<file path="src/rtl/seq_divider_if.sv">
// Handshake bundle for seq_divider: operand request channel and result channel.
// master drives operands and out_ready; slave is the divider itself.
interface seq_divider_if #(
    parameter int DIVIDEND_W = 8,
    parameter int DIVISOR_W  = 4
);
    logic                  in_valid;
    logic                  in_ready;
    logic [DIVIDEND_W-1:0] dividend;
    logic [DIVISOR_W-1:0]  divisor;
    logic                  out_valid;
    logic                  out_ready;
    logic [DIVIDEND_W-1:0] quotient;
    logic [DIVISOR_W-1:0]  remainder;
    logic                  div_by_zero;

    modport master (
        output in_valid, dividend, divisor, out_ready,
        input  in_ready, out_valid, quotient, remainder, div_by_zero
    );

    modport slave (
        input  in_valid, dividend, divisor, out_ready,
        output in_ready, out_valid, quotient, remainder, div_by_zero
    );
endinterface

</file>
<file path="src/rtl/seq_divider.sv">
// Iterative unsigned restoring divider, one quotient bit per clock, MSB first.
// Results land in dedicated output registers one cycle after the last iteration.
module seq_divider #(
    parameter int DIVIDEND_W = 8,
    parameter int DIVISOR_W  = 4
) (
    input  logic        clk,
    input  logic        rst_n,
    seq_divider_if.slave bus
);
    localparam int CW = $clog2(DIVIDEND_W);
    localparam logic [CW-1:0] CNT_INIT = CW'(DIVIDEND_W - 1);

    typedef enum logic [1:0] {IDLE, BUSY, DONE} state_e;

    state_e                state_q, state_d;
    logic [CW-1:0]         cnt_q, cnt_d;
    logic [DIVIDEND_W-1:0] dvd_q, dvd_d;
    logic [DIVISOR_W-1:0]  dvs_q, dvs_d;
    logic [DIVISOR_W-1:0]  part_q, part_d;
    logic [DIVIDEND_W-1:0] qw_q, qw_d;
    logic                  dbz_w_q, dbz_w_d;
    logic                  in_ready_q, in_ready_d;
    logic                  out_valid_q, out_valid_d;
    logic [DIVIDEND_W-1:0] quotient_q, quotient_d;
    logic [DIVISOR_W-1:0]  remainder_q, remainder_d;
    logic                  div_by_zero_q, div_by_zero_d;

    logic [DIVISOR_W:0]    trial, diff;
    logic                  ge;

    always_comb begin
        state_d       = state_q;
        cnt_d         = cnt_q;
        dvd_d         = dvd_q;
        dvs_d         = dvs_q;
        part_d        = part_q;
        qw_d          = qw_q;
        dbz_w_d       = dbz_w_q;
        in_ready_d    = in_ready_q;
        out_valid_d   = out_valid_q;
        quotient_d    = quotient_q;
        remainder_d   = remainder_q;
        div_by_zero_d = div_by_zero_q;

        // Partial remainder stays below the divisor, so the difference fits back in DIVISOR_W bits.
        trial = {part_q, dvd_q[cnt_q]};
        diff  = trial - {1'b0, dvs_q};
        ge    = (trial >= {1'b0, dvs_q});

        case (state_q)
            IDLE: begin
                if (bus.in_valid && in_ready_q) begin
                    dvd_d      = bus.dividend;
                    dvs_d      = bus.divisor;
                    part_d     = '0;
                    cnt_d      = CNT_INIT;
                    in_ready_d = 1'b0;
                    if (bus.divisor == '0) begin
                        qw_d    = '1;
                        dbz_w_d = 1'b1;
                        state_d = DONE;
                    end else begin
                        qw_d    = '0;
                        dbz_w_d = 1'b0;
                        state_d = BUSY;
                    end
                end
            end
            BUSY: begin
                part_d      = ge ? diff[DIVISOR_W-1:0] : trial[DIVISOR_W-1:0];
                qw_d[cnt_q] = ge;
                cnt_d       = cnt_q - CW'(1);
                if (cnt_q == '0) state_d = DONE;
            end
            DONE: begin
                if (!out_valid_q) begin
                    quotient_d    = qw_q;
                    remainder_d   = part_q;
                    div_by_zero_d = dbz_w_q;
                    out_valid_d   = 1'b1;
                end else if (bus.out_ready) begin
                    out_valid_d = 1'b0;
                    in_ready_d  = 1'b1;
                    state_d     = IDLE;
                end
            end
            default: begin
                state_d     = IDLE;
                in_ready_d  = 1'b1;
                out_valid_d = 1'b0;
            end
        endcase
    end

    always_ff @(posedge clk or negedge rst_n) begin
        if (!rst_n) begin
            state_q       <= IDLE;
            cnt_q         <= '0;
            dvd_q         <= '0;
            dvs_q         <= '0;
            part_q        <= '0;
            qw_q          <= '0;
            dbz_w_q       <= 1'b0;
            in_ready_q    <= 1'b1;
            out_valid_q   <= 1'b0;
            quotient_q    <= '0;
            remainder_q   <= '0;
            div_by_zero_q <= 1'b0;
        end else begin
            state_q       <= state_d;
            cnt_q         <= cnt_d;
            dvd_q         <= dvd_d;
            dvs_q         <= dvs_d;
            part_q        <= part_d;
            qw_q          <= qw_d;
            dbz_w_q       <= dbz_w_d;
            in_ready_q    <= in_ready_d;
            out_valid_q   <= out_valid_d;
            quotient_q    <= quotient_d;
            remainder_q   <= remainder_d;
            div_by_zero_q <= div_by_zero_d;
        end
    end

    assign bus.in_ready    = in_ready_q;
    assign bus.out_valid   = out_valid_q;
    assign bus.quotient    = quotient_q;
    assign bus.remainder   = remainder_q;
    assign bus.div_by_zero = div_by_zero_q;
endmodule

</file>
<file path="src/flat_wrapper.sv">
// flat-port wrapper written by rule: the top's interface ports become plain ports
module seq_divider_flat 
#(
    parameter int DIVIDEND_W = 8,
    parameter int DIVISOR_W  = 4
)
  (clk, rst_n, bus_in_valid, bus_dividend, bus_divisor, bus_out_ready, bus_in_ready, bus_out_valid, bus_quotient, bus_remainder, bus_div_by_zero);
  seq_divider_if #(.DIVIDEND_W(DIVIDEND_W), .DIVISOR_W(DIVISOR_W)) bus_i ();
  input  logic clk;
  input  logic rst_n;
  input wire logic [$bits(bus_i.in_valid)-1:0] bus_in_valid;
  input wire logic [$bits(bus_i.dividend)-1:0] bus_dividend;
  input wire logic [$bits(bus_i.divisor)-1:0] bus_divisor;
  input wire logic [$bits(bus_i.out_ready)-1:0] bus_out_ready;
  output wire logic [$bits(bus_i.in_ready)-1:0] bus_in_ready;
  output wire logic [$bits(bus_i.out_valid)-1:0] bus_out_valid;
  output wire logic [$bits(bus_i.quotient)-1:0] bus_quotient;
  output wire logic [$bits(bus_i.remainder)-1:0] bus_remainder;
  output wire logic [$bits(bus_i.div_by_zero)-1:0] bus_div_by_zero;
  assign bus_i.in_valid = bus_in_valid;
  assign bus_i.dividend = bus_dividend;
  assign bus_i.divisor = bus_divisor;
  assign bus_i.out_ready = bus_out_ready;
  assign bus_in_ready = bus_i.in_ready;
  assign bus_out_valid = bus_i.out_valid;
  assign bus_quotient = bus_i.quotient;
  assign bus_remainder = bus_i.remainder;
  assign bus_div_by_zero = bus_i.div_by_zero;
  seq_divider #(.DIVIDEND_W(DIVIDEND_W), .DIVISOR_W(DIVISOR_W)) u_core (.clk(clk), .rst_n(rst_n), .bus(bus_i));
endmodule
</file>
<file path="config.mk">
export PLATFORM = ihp-sg13g2
export DESIGN_NAME = seq_divider_flat
export DESIGN_NICKNAME = d
export VERILOG_FILES = /design/src/rtl/seq_divider_if.sv /design/src/rtl/seq_divider.sv /design/src/flat_wrapper.sv
export SDC_FILE = /design/constraint.sdc
export NUM_CORES = 1
export LEC_CHECK = 0
export ABC_CLOCK_PERIOD_IN_PS = 1800
export BUFFER_PORTS_ARGS = -buffer_cell sg13g2_buf_4
export CORE_ASPECT_RATIO = 0.8
export CORE_UTILIZATION = 57
export CTS_CLUSTER_SIZE = 8
export DETAILED_ROUTE_END_ITERATION = 10
export HOLD_SLACK_MARGIN = 0.05
export PLACE_DENSITY_LB_ADDON = 0.25
export REMOVE_ABC_BUFFERS = 1
export SLEW_MARGIN = 20
export SYNTH_ARGS = -nofsm -noshare
export SYNTH_HDL_FRONTEND = slang
export SYNTH_SLANG_ARGS = --single-unit
</file>
<file path="constraint.sdc">
create_clock -name clk -period 1.8 [get_ports clk]
set_input_delay 0.18 -clock clk [delete_from_list [all_inputs] [get_ports clk]]
set_output_delay 0.18 -clock clk [all_outputs]
set_load 0.02 [all_outputs]
</file>
==> results of run 1 <==
[worst paths after layout]
kind	from	end	cells past startpoint
setup / recovery	u_core.cnt_q[2]$_DFFE_PN0P_	u_core.qw_q[3]$_DFFE_PN0P_	7
hold / removal	bus_divisor[0]	u_core.dvs_q[0]$_DFFE_PN0P_	3
setup reg to reg	u_core.cnt_q[2]$_DFFE_PN0P_	u_core.qw_q[3]$_DFFE_PN0P_	7
hold reg to reg	u_core.dbz_w_q$_DFFE_PN0P_	u_core.dbz_w_q$_DFFE_PN0P_	1
max in group asynchronous	rst_n	u_core.cnt_q[1]$_DFFE_PN0P_	3
min in group asynchronous	rst_n	u_core.dvd_q[2]$_DFFE_PN0P_	1
[kinds of logic (layout without fill, tap and decap cells)]
logic type / count (synthesis) / count (layout) / share of synthesized area
xor gates and xnor gates: 5 / 5 / 0.0183
muxes: 27 / 27 / 0.125
AOI/OAI and AO/OA: 39 / 39 / 0.103
buffers and inverters: 16 / 66 / 0.0325
DFF: 45 / 45 / 0.556
and+or+nand+nor: 76 / 76 / 0.166
[flip-flops by register name, summed over array words and instances, names as in the netlist, 2 cells and up]
name                  count
u_core.qw_q               8
u_core.dvs_q              4
u_core.state_q            2
u_core.dvd_q              8
u_core.part_q             4
u_core.cnt_q              3
u_core.bus.remainder      4
u_core.bus.quotient       8
[critical path: stages (launching register included)]
cell and delay (ps):
dfrbpq_1 280, mux2_2 220, a22oi_1 150, nand2_2 110, a221oi_1 250, nor2_2 170, nor4_2 140, nor2_1 50
[per-layer routing]
| layer | GRT usage | part of all wire | vias to the layer above |
|---|---|---|---|
| Metal1 | - | - | 865 |
| Metal2 | 0.145 | 0.50 | 701 |
| Metal3 | 0.111 | 0.48 | 29 |
| Metal4 | 0 | 0.022 | 0 |
| Metal5 | 0 | 0 | - |
[through the flow]
step	cell area (um2)	util	hold slack (ps)	total power, W	setup WS [ps]
2_1_floorplan	3890	-	276	0.00295	396
3_3_place_gp	4430	0.666	303	0.00333	382
3_5_place_dp	4430	0.666	305	0.00336	317
4_1_cts	4580	0.688	110	0.00376	298
5_1_grt	4580	0.688	95.9	0.00396	163
6_report	4580	0.688	118	0.00374	311
[layout by cell type (no fill, tap or decap), types with 6 or more instances in the layout]
cell type / count
nand2b_1: 6
dfrbpq_1: 45
a221oi_1: 6
o21ai_1: 17
buf_1: 13
nor3_1: 6
inv_1: 13
mux2_1: 24
buf_4: 39
a22oi_1: 8
nand3_1: 11
a21oi_1: 6
nor2_1: 14
nand2_1: 19
[layout make-up]
type,instances,area share
timing repair buffer,44,0.118
sequential,45,0.481
inverter,10,0.0119
clock buffer,9,0.0285
multi-input combinational,147,0.357
clock inverter,3,0.00357
[report_power, final]
| part | internal, W | switching (W) |
|---|---|---|
| Sequential | 0.00195 | 0.000223 |
| Combinational | 0.000590 | 0.000578 |
| Clock | 0.000189 | 0.000205 |
==> reports/results.tsv, run 1 <==
metric	value	unit
status	completed	
GRT overflow	0	
Hold Crit Class	in -> reg	
Post-Layout Cell Count	258	
DR iter-0 viols	68	
global-route wire length before repair	10100	um
worst skew pair latency	220	ps
Rows	19	
DRT antenna net count	0	
# H-tree levels	3	
Fmax	672	MHz
CP Data Required Time	1910	ps
final setup vio count	0	
largest area contributor in the netlist	dfrbpq_1	
postcts setup bufs	0	
fin. max-slew vios	0	
CP Launch Type	flip-flop	
multi-input logic area	1630	um2
Area Overhead vs Synth	15.4	%
vias in the first global route	1737	
clock sink count	45	
io pins	31	
Most used DFF post-synth	dfrbpq_1	
Post-synth top cells	dfrbpq_1 (45), mux2_1 (24), nand2_1 (19), o21ai_1 (17), nor2_1 (14)	
die width	128	um
cts bufs inserted	9	
number of synthesized register bits	45	
pwr dens	816	nW/um2
DRT Pass-1 Iters	4	
total track usage	0.0633	
CTS tree	built	
clock buffer depth	2	
buffers added on ports	30	
HPWL Detailed	4760	um
cell area after synthesis	3970	um2
crit path kind	reg -> reg	
Period minus WS final	1490	ps
vias	1595	
initial antenna violation count	0	
pins over their fanout limit	0	
Die Y	110	um
Fin Clk Skew	5.45	ps
syn_area_per_cell	19.1	um2
routability cong.	0.476	
fraction of layout cells with a size suffix above 1	0.190	
Worst Tran Pin Value	455	ps
initial core utilization	0.596	
period utilization	0.827	
top-area cell type share of the netlist area	0.556	
tap cells	0	
Post-Syn Instances	208	
CP arrival	1600	ps
full die area	14100	um2
WL Metal3	2890	um
Max Fanout on Critical Path	8	
flop-to-flop setup slack	310	ps
wire per inst	23.3	um
Post-Place Cells	246	
antenna cell count	0	
static leakage power	158	nW
post-cts resize count	0	
wire length on Metal4	130	um
fillers	317	
RSZ-0062 raised after global routing	false	
top-count cell post-synth	dfrbpq_1	
register area	2200	um2
CP Capture Type	flip-flop	
drt total wl	6010	um
worst ir drop on vdd	7020	uV
Synth warnings	1	
Synth area leaders	dfrbpq_1 (56%), mux2_1 (11%), o21ai_1 (3.9%)	
post-synthesis cell type count	28	
Setup TNS	0	ps
Post-CTS Hold Buffers	0	
max_slew headroom	0.819	
wl on Metal2	2990	um
largest net degree at the start of global routing	9	
Reg clk slew, reported paths	50	ps
Root Driver	buf_4	
Max-cap violations	0	
core area	6650	um2
post-synthesis sequential area ratio	0.556	
Final Hold Fails	0	
Via density	6.18	
Nets	273	
drt drc	0	
Note: power is estimated with default switching activity, not from simulation.
==> run 2: changes to the inputs <==
--- a/config.mk
+++ b/config.mk
@@ -5,10 +5,10 @@
 export SDC_FILE = /design/constraint.sdc
 export NUM_CORES = 1
 export LEC_CHECK = 0
-export ABC_CLOCK_PERIOD_IN_PS = 1800
+export ABC_CLOCK_PERIOD_IN_PS = 1300
 export BUFFER_PORTS_ARGS = -buffer_cell sg13g2_buf_4
 export CORE_ASPECT_RATIO = 0.8
-export CORE_UTILIZATION = 57
+export CORE_UTILIZATION = 51
 export CTS_CLUSTER_SIZE = 8
 export DETAILED_ROUTE_END_ITERATION = 10
 export HOLD_SLACK_MARGIN = 0.05
==> constraint.sdc (replaced) <==
create_clock -name clk -period 1.3 [get_ports clk]
set_input_delay 0.13 -clock clk [delete_from_list [all_inputs] [get_ports clk]]
set_output_delay 0.13 -clock clk [all_outputs]
set_load 0.02 [all_outputs]
==> reports/results.tsv, run 2 (synthesis results as in run 1) <==
metric	value	unit	change
pins over their fanout limit	0		unchanged
fraction of layout cells with a size suffix above 1	0.204		+0.0144
Fmax	771	MHz	+15%
final core area utilization	0.654		-0.0341
Reg clk slew, reported paths	40	ps	about the same
final setup vio count	0		unchanged
Die Y	114	um	+3.9%
clock sink count	45		unchanged
tap cells	0		unchanged
CP Capture Type	flip-flop		
initial core utilization	0.536		-0.0604
Nets	294		+7.7%
wire per inst	22.3	um	-4.1%
Via density	5.86		-5.2%
Hold Crit Class	in -> reg		
CP arrival	1400	ps	-200 ps
RSZ-0062 raised after global routing	true		
status	completed		
core area	7400	um2	+11%
Clock Power Share	0.101		-0.004
commonest non-fill, non-tap cell in the layout	dfrbpq_1		
HPWL Detailed	4990	um	+4.9%
Net Sw Frac	0.270		+0.000861
Final Hold Fails	0		unchanged
total track usage	0.0617		-0.00156
max_slew headroom	0.864		+0.0450
vias	1635		+2.5%
CP Launch Type	flip-flop		
# H-tree levels	3		unchanged
largest net degree at the start of global routing	9		unchanged
period utilization	0.998		+0.171
static leakage power	191	nW	+21%
drt total wl	6230	um	+3.7%
antenna cell count	0		unchanged
combinational power share	0.347		+0.034
vias in the first global route	1738		+0.058%
die width	134	um	+4.2%
most frequent cells in the layout	dfrbpq_1 (44), buf_4 (40), buf_1 (27), mux2_1 (24), nand2_1 (19)		
GRT overflow	0		unchanged
Rows	20		+1
Area Overhead vs Synth	22.0	%	
buffers added on ports	30		unchanged
cts bufs inserted	9		unchanged
initial antenna violation count	0		unchanged
Hold WS	85.9	ps	-32.1 ps
pwr dens	1120	nW/um2	+37%
global-route wire length before repair	10300	um	+1.5%
clock buffer depth	2		unchanged
Sw Pwr	0.00146	W	+45%
io pins	31		unchanged
wl on Metal2	3150	um	+5.4%
drt drc	0		unchanged
full die area	15200	um2	+8.2%
fillers	371		+17%
Seq pwr share	0.552		-0.030
fin. max-slew vios	0		unchanged
worst ir drop on vdd	8230	uV	+17%
DR iter-0 viols	61		-10%
CP Data Required Time	1400	ps	-510 ps
WL Metal3	3030	um	+4.8%
Worst Tran Pin Value	342	ps	-113 ps
DRT Pass-1 Iters	4		unchanged
crit path kind	reg -> reg		
worst skew pair latency	230	ps	about the same
Root Driver	buf_4		
Period minus WS final	1300	ps	-192 ps
DRT antenna net count	0		unchanged
wire length on Metal4	48	um	-63%
routability cong.	0.495		+3.9%
Max Fanout on Critical Path	5		-3
Max-cap violations	0		unchanged
Pint	0.00395	W	+45%
Fin Clk Skew	6.33	ps	+0.877 ps
CTS tree	built		
-- run 2: per-stage QoR --
stage,power [W],std cells,TNS [ps],instance area [um2],worst slack [ps]
global route,0.00573,279,-506,4840,-65.9
CTS,0.00534,276,0,4780,23.8
global placement,0.00474,264,0,4620,4.70
finish,0.00541,279,0,4840,2.69
detailed placement,0.00478,264,-83.5,4620,-71.4
floorplan,0.00409,202,-658,3890,-104
-- run 2: worst paths after layout --
path	slack, ps	endpoint	from	cells past startpoint
max in group asynchronous	780	u_core.dvs_q[2]$_DFFE_PN0P_	rst_n	3
setup reg to reg	3	u_core.part_q[2]$_DFFE_PN0P_	u_core.cnt_q[2]$_DFFE_PN0P_	9
hold reg to reg	320	u_core.dvd_q[0]$_DFFE_PN0P_	u_core.dvd_q[0]$_DFFE_PN0P_	1
setup / recovery	3	u_core.part_q[2]$_DFFE_PN0P_	u_core.cnt_q[2]$_DFFE_PN0P_	9
min in group asynchronous	100	u_core.state_q[0]$_DFFE_PN0P_	rst_n	1
hold / removal	90	u_core.dvd_q[3]$_DFFE_PN0P_	bus_dividend[3]	2
-- run 2: power groups by stage --
stage,combinational (W),clock [W],sequential (W)
global route,0.00206,0.000615,0.00305
floorplan,0.00103,0,0.00306
detailed placement,0.00177,0,0.00302
CTS,0.00178,0.000564,0.00300
global placement,0.00173,0,0.00301
finish,0.00187,0.000547,0.00299
-- run 2: layout make-up --
cell class | count | area [um2] | share of cell area
flip-flops and latches | 45 | 2210 | 0.456
multi-input cells | 147 | 1650 | 0.341
repair buffers | 65 | 782 | 0.161
clock buffers | 9 | 131 | 0.0270
inverters | 10 | 54.4 | 0.0112
clock inverters | 3 | 16.3 | 0.00337
-- run 2: worst max-delay path, stage by stage, from the launching register on --
cell	delay (ps)
dfrbpq_2	220
mux2_2	190
a22oi_1	120
nand2_2	80
buf_1	90
buf_8	80
a221oi_1	120
nor4_2	90
xor2_1	110
o21ai_1	90
-- run 2: per-layer routing --
layer / GRT usage / part of all wire / up-vias
Metal4: 0 / 0.0077 / 0
Metal1: - / - / 914
Metal2: 0.145 / 0.51 / 713
Metal3: 0.106 / 0.49 / 8
Metal5: 0 / 0 / -
-- run 2: timing repair --
| item | 4_1_cts | 5_1_grt |
|---|---|---|
| hold buffers | 0 | 2 |
| cloned | 0 | 0 |
| endpoints found under the hold margin | 0 | 2 |
| setup endpoints to repair | 3 | 12 |
| setup buffers | 0 | 2 |
| pin swaps | 0 | 5 |
| gates resized for setup | 2 | 3 |
==> run 3: changes to the inputs <==
--- a/config.mk
+++ b/config.mk
@@ -12,7 +12,7 @@
 export CTS_CLUSTER_SIZE = 8
 export DETAILED_ROUTE_END_ITERATION = 10
 export HOLD_SLACK_MARGIN = 0.05
-export PLACE_DENSITY_LB_ADDON = 0.25
+export PLACE_DENSITY = 0.76
 export REMOVE_ABC_BUFFERS = 1
 export SLEW_MARGIN = 20
 export SYNTH_ARGS = -nofsm -noshare
==> reports/results.tsv, run 3 (synthesis results as in run 1) <==
metric	value	unit	change
fraction of layout cells with a size suffix above 1	0.210		+0.00584
worst skew pair latency	240	ps	about the same
crit path kind	reg -> reg		
period utilization	0.988		-0.00977
Metal2 Track Usage GR	0.150		+0.00511
GRT overflow	0		unchanged
register area	2210	um2	unchanged
worst stage delay on the critical path	220	ps	about the same
drt total wl	6140	um	-1.4%
Clock Power Share	0.104		+0.003
Metal4 Use GR	0		unchanged
Fin Clk Skew	8.80	ps	+2.47 ps
DR iter-0 viols	146		+140%
Seq pwr share	0.563		+0.011
Root Driver	buf_4		
die width	134	um	unchanged
max_slew headroom	0.859		-0.00488
commonest non-fill, non-tap cell in the layout	dfrbpq_1		
Rows	20		unchanged
total power	0.00532	W	-1.6%
DRT Pass-1 Iters	4		unchanged
clock buffer depth	2		unchanged
full die area	15200	um2	unchanged
static leakage power	193	nW	+1.4%
worst slack at placement	-37.8	ps	+33.6 ps
most frequent cells in the layout	dfrbpq_1 (44), buf_4 (40), mux2_1 (24), buf_1 (24), nand2_1 (19)		
Final Hold Fails	0		unchanged
Reg clk slew, reported paths	50	ps	about the same
Metal3 Use GR	0.105		-0.00118
multi-input logic area	1650	um2	unchanged
Sw Pwr	0.00144	W	-1.4%
Hold Crit Class	in -> reg		
Max-cap violations	0		unchanged
tap cells	0		unchanged
Fmax	778	MHz	+0.99%
total track usage	0.0625		+0.000748
CP Launch Type	flip-flop		
status	completed		
fin. max-slew vios	0		unchanged
RSZ-0062 raised after global routing	true		
Die Y	114	um	unchanged
io pins	31		unchanged
final setup vio count	0		unchanged
combinational power share	0.333		-0.014
worst ir drop on vdd	10600	uV	+29%
buffers added on ports	30		unchanged
HPWL Detailed	4830	um	-3.2%
Period minus WS final	1280	ps	-12.7 ps
Setup TNS	0	ps	unchanged
fillers	374		+0.81%
initial core utilization	0.536		unchanged
final setup slack of the worst path	15.4	ps	+12.7 ps
Net Sw Frac	0.271		+0.000614
clock sink count	45		unchanged
cts bufs inserted	9		unchanged
initial antenna violation count	0		unchanged
global-route wire length before repair	10400	um	+1.3%
largest net degree at the start of global routing	9		unchanged
core area	7400	um2	unchanged
final core area utilization	0.647		-0.00686
pins over their fanout limit	0		unchanged
routability cong.	0.504		+1.9%
CTS tree	built		
wire per inst	22.3	um	-0.34%
CP Capture Type	flip-flop		
vias	1642		+0.43%
pwr dens	1110	nW/um2	-0.55%
global routing's busiest layer	Metal2		
crit path max-delay cell type	dfrbpq_2		
# H-tree levels	3		unchanged
Via density	5.95		+1.5%
Area Overhead vs Synth	20.8	%	
Worst Tran Pin Value	354	ps	+12.2 ps
CP cell instances	mux2_2 > a22oi_1 > buf_1 > and2_1 > a221oi_1 > nor4_2 > xor2_1 > o21ai_1		
antenna cell count	0		unchanged
DRT antenna net count	0		unchanged
Nets	291		-1.0%
Pint	0.00388	W	-1.7%
CP Data Required Time	1410	ps	about the same
Max Fanout on Critical Path	5		unchanged
drt drc	0		unchanged
CP arrival	1400	ps	about the same
vias in the first global route	1750		+0.69%
## run 3: cell count changes in the layout (fill, tap and decap cells not counted), sizes merged
cell / delta
buf: -3
## run 3: metal layers
metal / routed length [um] / part of all wire / vias up
Metal1: - / - / 905
Metal2: 3080 / 0.50 / 724
Metal4: 63 / 0.010 / 0
Metal5: 0 / 0 / -
Metal3: 3000 / 0.49 / 13
## run 3: what timing repair did
action	CTS	global route
resized for setup	1	3
setup buffers	0	0
hold endpoints to repair	2	0
endpoints found under the setup margin	1	12
gates cloned	0	0
hold buffers	2	0
pin swaps	0	1
## run 3: worst paths after layout
kind / start / to / slack, ps / cells past startpoint
worst min register to register: u_core.dbz_w_q$_DFFE_PN0P_ / u_core.dbz_w_q$_DFFE_PN0P_ / 310 / 1
worst max register to register: u_core.cnt_q[2]$_DFFE_PN0P_ / u_core.part_q[2]$_DFFE_PN0P_ / 20 / 8
worst max-delay path: u_core.cnt_q[2]$_DFFE_PN0P_ / u_core.part_q[2]$_DFFE_PN0P_ / 20 / 8
worst min-delay path: bus_dividend[7] / u_core.dvd_q[7]$_DFFE_PN0P_ / 80 / 2
max in group asynchronous: rst_n / u_core.bus.remainder[1]$_DFFE_PN0P_ / 800 / 3
min in group asynchronous: rst_n / u_core.dvd_q[2]$_DFFE_PN0P_ / 110 / 1
## run 3: worst max-delay path, delay by kind of cell (launching register included)
family,cells,cell delay (ps)
buffers and inverters,1,120
xor gates and xnor gates,1,140
DFF,1,220
muxes,1,190
AOI/OAI and AO/OA,3,240
and+or+nand+nor,2,280
## run 3: stage by stage
step           cells  instance area, um2  hold slack (ps)
2_1_floorplan    202                3890              226
3_3_place_gp     262                4590              296
3_5_place_dp     262                4590              300
4_1_cts          276                4780             66.3
5_1_grt          276                4790             57.6
6_report         276                4790             78.7
## run 3: power groups by stage
stage | logic [W] | clock network (W) | registers, W
finish | 0.00177 | 0.000553 | 0.00300
global route | 0.00196 | 0.000626 | 0.00307
CTS | 0.00175 | 0.000567 | 0.00300
detailed placement | 0.00173 | 0 | 0.00303
global placement | 0.00170 | 0 | 0.00302
floorplan | 0.00103 | 0 | 0.00306
## run 3: final cells by class
type / instances / area share
multi-input cells: 147 / 0.345
flip-flops and latches: 45 / 0.460
clock buffers: 9 / 0.0273
inverters: 10 / 0.0114
clock inverters: 3 / 0.00341
repair buffers: 62 / 0.153
